==> config.mk <==
export PLATFORM = asap7
export DESIGN_NAME = alu_writeback_flat
export DESIGN_NICKNAME = d
export VERILOG_FILES = /design/src/rtl/alu_wb_pkg.sv /design/src/rtl/alu_writeback_if.sv /design/src/rtl/wb_fifo.sv /design/src/rtl/alu_writeback.sv /design/src/flat_wrapper.sv
export SDC_FILE = /design/constraint.sdc
export NUM_CORES = 1
export LEC_CHECK = 0
export ABC_AREA = 1
export BUFFER_PORTS_ARGS = -buffer_cell BUFx2_ASAP7_75t_R
export CORE_MARGIN = 1.2
export CORE_UTILIZATION = 55
export CORNER = TC
export DETAILED_ROUTE_END_ITERATION = 7
export PLACE_DENSITY_LB_ADDON = 0.25
export SYNTH_ARGS = -nofsm -noshare
export SYNTH_HDL_FRONTEND = slang
export SYNTH_HIERARCHICAL = 1
export SYNTH_MINIMUM_KEEP_SIZE = 0
export SYNTH_SLANG_ARGS = --single-unit
==> constraint.sdc <==
# times in ps, capacitances in fF
create_clock -name clk -period 470 [get_ports clk]
set_clock_uncertainty 5 [all_clocks]
set_input_delay 23.5 -clock clk [delete_from_list [all_inputs] [get_ports clk]]
set_output_delay 23.5 -clock clk [all_outputs]
set_load 2 [all_outputs]
==> src/rtl/alu_wb_pkg.sv <==
// Shared types and constants for the ALU writeback buffer.
// Register-file encodings match the operand-stage rf_signal.
package alu_wb_pkg;

    localparam logic RF_INT = 1'b0;
    localparam logic RF_FP  = 1'b1;

    localparam int XLEN_DEF = 32;

    typedef struct packed {
        logic [XLEN_DEF-1:0] data;
        logic [4:0]          rd;
        logic                rf;
    } entry_t;

    function automatic int cnt_width(input int depth);
        return $clog2(depth) + 1;
    endfunction

endpackage

==> src/rtl/alu_writeback_if.sv <==
// Result handshake from the ALU into the writeback buffer.
// Master is the ALU side, slave is the buffer.
interface alu_writeback_if #(
    parameter int XLEN = 32
);
    logic            res_valid;
    logic            res_ready;
    logic [XLEN-1:0] res_data;
    logic [4:0]      res_rd;
    logic            res_rf;

    modport master (
        output res_valid, res_data, res_rd, res_rf,
        input  res_ready
    );

    modport slave (
        input  res_valid, res_data, res_rd, res_rf,
        output res_ready
    );
endinterface

==> src/rtl/wb_fifo.sv <==
// In-order FIFO with synchronous flush; exposes storage and
// valid bits so the owner can search buffered entries.
module wb_fifo
    import alu_wb_pkg::*;
#(
    parameter  int DEPTH = 4,
    parameter  int WIDTH = 38,
    localparam int PW    = $clog2(DEPTH),
    localparam int CW    = cnt_width(DEPTH)
) (
    input  logic             clk,
    input  logic             rst_n,
    input  logic             push,
    input  logic             pop,
    input  logic             flush,
    input  logic [WIDTH-1:0] din,
    output logic [WIDTH-1:0] mem [DEPTH],
    output logic [DEPTH-1:0] valid,
    output logic [PW-1:0]    rd_ptr,
    output logic [CW-1:0]    count
);

    logic [PW-1:0] wr_ptr;

    always_ff @(posedge clk or negedge rst_n) begin
        if (!rst_n) begin
            rd_ptr <= '0;
            wr_ptr <= '0;
            count  <= '0;
            valid  <= '0;
            for (int i = 0; i < DEPTH; i++) begin
                mem[i] <= '0;
            end
        end else if (flush) begin
            rd_ptr <= '0;
            wr_ptr <= '0;
            count  <= '0;
            valid  <= '0;
        end else begin
            if (push) begin
                mem[wr_ptr]   <= din;
                valid[wr_ptr] <= 1'b1;
                wr_ptr        <= wr_ptr + 1'b1;
            end
            if (pop) begin
                valid[rd_ptr] <= 1'b0;
                rd_ptr        <= rd_ptr + 1'b1;
            end
            case ({push, pop})
                2'b10:   count <= count + 1'b1;
                2'b01:   count <= count - 1'b1;
                default: count <= count;
            endcase
        end
    end

endmodule

==> src/rtl/alu_writeback.sv <==
// Buffers ALU results and drains them in order to the integer
// or FP register-file write port; forwards buffered values.
module alu_writeback
    import alu_wb_pkg::*;
#(
    parameter  int DEPTH = 4,
    parameter  int XLEN  = 32,
    localparam int PW    = $clog2(DEPTH),
    localparam int CW    = cnt_width(DEPTH),
    localparam int W     = XLEN + 6
) (
    input  logic            clk,
    input  logic            rst_n,
    alu_writeback_if.slave  res,
    input  logic            flush,
    input  logic            int_wr_ready,
    output logic            int_we,
    output logic [4:0]      int_waddr,
    output logic [XLEN-1:0] int_wdata,
    input  logic            fp_wr_ready,
    output logic            fp_we,
    output logic [4:0]      fp_waddr,
    output logic [XLEN-1:0] fp_wdata,
    input  logic [4:0]      lookup_rd,
    input  logic            lookup_rf,
    output logic            fwd_valid,
    output logic [XLEN-1:0] fwd_data,
    output logic [CW-1:0]   count
);

    typedef struct packed {
        logic [XLEN-1:0] data;
        logic [4:0]      rd;
        logic            rf;
    } ent_t;

    logic [W-1:0]     mem [DEPTH];
    logic [DEPTH-1:0] valid;
    logic [PW-1:0]    rd_ptr;
    ent_t             head;
    logic             x0;
    logic             push;
    logic             pop;
    logic             has;

    assign res.res_ready = (count != CW'(DEPTH));

    // Integer x0 writes complete the handshake but are never stored.
    assign x0   = (res.res_rf == RF_INT) && (res.res_rd == 5'd0);
    assign push = res.res_valid && res.res_ready && !x0;

    wb_fifo #(
        .DEPTH (DEPTH),
        .WIDTH (W)
    ) u_fifo (
        .clk    (clk),
        .rst_n  (rst_n),
        .push   (push),
        .pop    (pop),
        .flush  (flush),
        .din    ({res.res_data, res.res_rd, res.res_rf}),
        .mem    (mem),
        .valid  (valid),
        .rd_ptr (rd_ptr),
        .count  (count)
    );

    assign head = ent_t'(mem[rd_ptr]);
    assign has  = (count != '0);

    assign int_we = has && !flush && (head.rf == RF_INT) && int_wr_ready;
    assign fp_we  = has && !flush && (head.rf == RF_FP) && fp_wr_ready;
    assign pop    = int_we || fp_we;

    assign int_waddr = head.rd;
    assign int_wdata = head.data;
    assign fp_waddr  = head.rd;
    assign fp_wdata  = head.data;

    // Walk oldest to youngest so the last hit is the youngest match.
    logic [PW-1:0] idx;
    ent_t          e;

    always_comb begin
        fwd_valid = 1'b0;
        fwd_data  = '0;
        idx       = '0;
        e         = '0;
        for (int i = 0; i < DEPTH; i++) begin
            idx = rd_ptr + PW'(i);
            e   = ent_t'(mem[idx]);
            if (valid[idx] && e.rd == lookup_rd && e.rf == lookup_rf) begin
                fwd_valid = 1'b1;
                fwd_data  = e.data;
            end
        end
        if (flush || (lookup_rf == RF_INT && lookup_rd == 5'd0)) begin
            fwd_valid = 1'b0;
            fwd_data  = '0;
        end
    end

endmodule

==> src/flat_wrapper.sv <==
// flat-port wrapper written by rule: the top's interface ports become plain ports
module alu_writeback_flat import alu_wb_pkg::*;
#(
    parameter  int DEPTH = 4,
    parameter  int XLEN  = 32,
    localparam int PW    = $clog2(DEPTH),
    localparam int CW    = cnt_width(DEPTH),
    localparam int W     = XLEN + 6
)
  (clk, rst_n, flush, int_wr_ready, int_we, int_waddr, int_wdata, fp_wr_ready, fp_we, fp_waddr, fp_wdata, lookup_rd, lookup_rf, fwd_valid, fwd_data, count, res_res_valid, res_res_data, res_res_rd, res_res_rf, res_res_ready);
  alu_writeback_if #(.XLEN(XLEN)) res_i ();
  input  logic clk;
  input  logic rst_n;
  input  logic flush;
  input  logic int_wr_ready;
  output logic int_we;
  output logic [4:0] int_waddr;
  output logic [XLEN-1:0] int_wdata;
  input  logic fp_wr_ready;
  output logic fp_we;
  output logic [4:0] fp_waddr;
  output logic [XLEN-1:0] fp_wdata;
  input  logic [4:0] lookup_rd;
  input  logic lookup_rf;
  output logic fwd_valid;
  output logic [XLEN-1:0] fwd_data;
  output logic [CW-1:0] count;
  input wire logic [$bits(res_i.res_valid)-1:0] res_res_valid;
  input wire logic [$bits(res_i.res_data)-1:0] res_res_data;
  input wire logic [$bits(res_i.res_rd)-1:0] res_res_rd;
  input wire logic [$bits(res_i.res_rf)-1:0] res_res_rf;
  output wire logic [$bits(res_i.res_ready)-1:0] res_res_ready;
  assign res_i.res_valid = res_res_valid;
  assign res_i.res_data = res_res_data;
  assign res_i.res_rd = res_res_rd;
  assign res_i.res_rf = res_res_rf;
  assign res_res_ready = res_i.res_ready;
  alu_writeback #(.DEPTH(DEPTH), .XLEN(XLEN)) u_core (.clk(clk), .rst_n(rst_n), .res(res_i), .flush(flush), .int_wr_ready(int_wr_ready), .int_we(int_we), .int_waddr(int_waddr), .int_wdata(int_wdata), .fp_wr_ready(fp_wr_ready), .fp_we(fp_we), .fp_waddr(fp_waddr), .fp_wdata(fp_wdata), .lookup_rd(lookup_rd), .lookup_rf(lookup_rf), .fwd_valid(fwd_valid), .fwd_data(fwd_data), .count(count));
endmodule
==> impl_metrics.env <==
export IMPL_use_m4=0.0267
export IMPL_dpl_hpwl_um=3590
export IMPL_drv_cap=0
export IMPL_yosysTopAreaCell="DFFASRHQNx1"
export IMPL_violations="setup timing"
export IMPL_synth_top_area_share=0.270
export IMPL_status="finished with violations"
export IMPL_cts_sinks=163
export IMPL_endpoint_kind="output port"
export IMPL_synth_distinct_cells=36
export IMPL_rsz0062_at_grt="true"
export IMPL_yosys_register_bits=163
export IMPL_min_path_cells=5
export IMPL_seq_area_frac_synth=0.270
export IMPL_hold_viol_final=0
export IMPL_cp_required_ps=442
export IMPL_multiInputGateArea_um2=137
export IMPL_tightest_slew_ps=244
export IMPL_grt_max_degree=106
export IMPL_initial_core_util=0.563
export IMPL_dp_slack_ps=-13.2
export IMPL_r2r_cells=13
export IMPL_fmax_mhz=1880
export IMPL_hp_class="input port to flop"
export IMPL_grt_busiest_layer="M2"
export IMPL_endpoint="fwd_data[31]"
export IMPL_syn_to_final_growth_pct=15.6
export IMPL_syn_area_um2=228
export IMPL_synth_compound_area_share=0.293
export IMPL_dieArea_um2=519
export IMPL_track_usage=0.124
export IMPL_die_width_um=22.8
export IMPL_synthAdderAreaFrac=0
export IMPL_utilization=0.651
export IMPL_grt_pass1_vias=16952
export IMPL_use_m2=0.279
export IMPL_path_clk_slew_ps=18
export IMPL_synth_simple_gate_area_frac=0.296
export IMPL_fin_crit_sh=1.13
export IMPL_crit_chain="INVx4, BUFx6f, INVx8, NAND2x1, AOI21x1, NOR2x1, XOR2x2, NAND3x1, NOR2x2, BUFx12f, AOI21x1, NAND2x1, AOI21x1, BUFx3"
export IMPL_finalWirelength_um=5270
export IMPL_synthXorXnorAreaFrac=0.00562
export IMPL_clock_path_buffers=2
export IMPL_cp_max_fo=30
export IMPL_vias_per_cell=6.97
export IMPL_overflow=0
export IMPL_nets=2462
export IMPL_maxSlewHeadroom=0.239
export IMPL_std_cell_rows=74
export IMPL_grt_util_m3=0.274
export IMPL_worst_path_buf_inv=5
export IMPL_critical_path_class="flop to output port"
export IMPL_vias=17922
export IMPL_peakVddDrop_mv=4.81
export IMPL_syn_area_per_cell_um2=0.112
export IMPL_ant_nets=0
export IMPL_clock_latency_ps=88
export IMPL_finalNonFillerCells=2573
export IMPL_coreArea_um2=406
export IMPL_powerDensity_nw_per_um2=14600
export IMPL_drtIter0Drc=397
export IMPL_r2r_end="u_core/u_fifo/count[2]"
export IMPL_cp_arrival_ps=503
export IMPL_dr_pass1_iters=4
export IMPL_cpMostUsedCell="AOI21x1"
export IMPL_dp_cells=2343
export IMPL_grt_pass1_wl_um=8400
export IMPL_synth_cells=2033
export IMPL_hold_slack_ps=5.08
export IMPL_worstSetupStartpointType="flop"
export IMPL_synth_warnings=34
export IMPL_finalWorstSetupSlack_ps=-61.3
export IMPL_p_leak_nw=217
export IMPL_die_h_um=22.8
export IMPL_slowest_delay_ps=73
export IMPL_htree_levels=4
export IMPL_antennaDiodeCount=0
export IMPL_finalSetupViolations=35
export IMPL_root_buffer="BUFx4"
export IMPL_routabilityCongestion=0.570
export IMPL_crit_family="simple AND/OR/NAND/NOR gates"
export IMPL_crit_start="u_core/u_fifo/rd_ptr[0]"
export IMPL_portBuffers=162
export IMPL_critPathSlowestCell="DFFASRHQNx1"
export IMPL_numCtsBuffers=17
export IMPL_io_pins=163
export IMPL_cts_tree="built"
export IMPL_fillers=2291
export IMPL_yosys_top_cells_area="DFFASRHQNx1, AO21x1, NOR2x1"
export IMPL_wl_per_cell_um=2.05
export IMPL_rr_startpoint="u_core/u_fifo/rd_ptr[0]"
export IMPL_synth_comb_area_leader="simple AND/OR/NAND/NOR gates"
export IMPL_drive_gt1_frac=0.310
export IMPL_worst_r2r_setup_slack_ps=40
export IMPL_period_needed_ps=531
export IMPL_path_depth=14
export IMPL_drc=0
export IMPL_regArea_um2=61.8
export IMPL_maxSlewViolCount=0
[cell usage in the layout (no fill, tap or decap), drive strengths merged]
cell type | synthesis | routed
NAND2 | 158 | 158
NAND3 | 46 | 46
OA21 | 8 | 8
DFFASRHQN | 163 | 163
NOR2 | 286 | 286
OA211 | 4 | 4
TIEHI | 1 | 163
BUF | 215 | 432
AO21 | 388 | 388
OR3 | 4 | 4
AOI211 | 1 | 1
AND3 | 12 | 12
INV | 267 | 278
AOI22 | 32 | 32
AND2 | 205 | 205
NOR3 | 4 | 4
OR2 | 5 | 5
OA22 | 1 | 1
AOI21 | 144 | 144
CKINVDC | 0 | 1
OAI21 | 78 | 78
OR4 | 2 | 2
XNOR2 | 1 | 2
OAI22 | 1 | 1
XOR2 | 7 | 7
[through the flow]
step	TNS (ps)	power (mW)	instance area [µm²]
after floorplan	0	3.07	236
after global placement	0	3.26	239
after detailed placement	-185	3.29	239
after CTS	-1456	3.83	263
after global routing	-2379	3.99	264
final	-1874	3.85	264
[worst min-delay path, cell delays in order]
cell	delay (ps)
BUFx2	15
BUFx2	17
BUFx2	17
BUFx2	20
AO21x1	21
[state kept, by name, summed over array words and instances (netlist names)]
signal and count:
u_core/u_fifo/count 3, u_core/u_fifo/valid 4, u_core/u_fifo/mem 152, u_core/u_fifo/rd_ptr 2
u_core/u_fifo/wr_ptr 2
[cell families after synthesis]
family | Yosys count
AO/OA/AOI/OAI | 657
XOR/XNOR | 8
buffers and inverters | 482
flip-flops | 163
other | 1
AND/OR/NAND/NOR | 722
[per-layer routing]
| layer | vias to the layer above | wire [µm] |
|---|---|---|
| M1 | 6986 | - |
| M2 | 9846 | 1910 |
| M3 | 985 | 2750 |
| M4 | 105 | 500 |
| M5 | 0 | 106 |
| M6 | 0 | 0 |
| M7 | - | 0 |
[worst min-delay path by stage]
stage                              to  slack (ps)             start
6_report        u_core/u_fifo/mem[19]           5  res_res_data[13]
5_1_grt         u_core/u_fifo/mem[47]        0.06   res_res_data[3]
4_1_cts        u_core/u_fifo/mem[147]         0.8  res_res_data[27]
3_5_place_dp   u_core/u_fifo/count[1]          24             rst_n
3_3_place_gp   u_core/u_fifo/count[1]          24             rst_n
2_1_floorplan  u_core/u_fifo/count[0]          -3             rst_n
[power breakdown]
group | switching (mW) | total, mW | internal, mW
Combinational | 1.41 | 2.63 | 1.22
Clock | 0.177 | 0.364 | 0.186
Sequential | 0.153 | 0.856 | 0.703
[cells in the mapped netlist]
cell / number
AND2x2: 203
NOR2x2: 5
AND3x1: 11
AND3x4: 1
BUFx3: 36
NAND2x2: 3
INVx4: 1
OA21x2: 8
AO21x2: 49
OAI22x1: 1
NOR3x1: 4
INVx1: 264
NAND3x1: 46
OA22x2: 1
INVx5: 1
AO21x1: 339
OA211x2: 4
NOR2x1: 281
AOI22x1: 32
NAND2x1: 155
BUFx6f: 20
BUFx2: 147
AOI211x1: 1
XNOR2x2: 1
INVx2: 1
OR2x2: 5
OR3x1: 4
BUFx4f: 6
TIEHIx1: 1
OAI21x1: 78
DFFASRHQNx1: 163
BUFx12f: 6
AND2x4: 2
AOI21x1: 144
OR4x1: 2
XOR2x2: 7
[final cells by class]
class | count | area share
multi-input combinational | 1388 | 0.518
sequential | 163 | 0.234
timing repair buffer | 412 | 0.139
inverter | 267 | 0.0453
tie | 163 | 0.0270
tap | 148 | 0.0163
clock buffer | 20 | 0.0149
clock inverter | 12 | 0.00530
[what timing repair did]
item,CTS,global route
gates cloned,9,1
pin swaps,24,8
resized for setup,82,9
setup endpoints to repair,40,37
endpoints found under the hold margin,273,4
hold buffers,162,3
setup buffers,20,3
(Power assumes the default switching activity.)
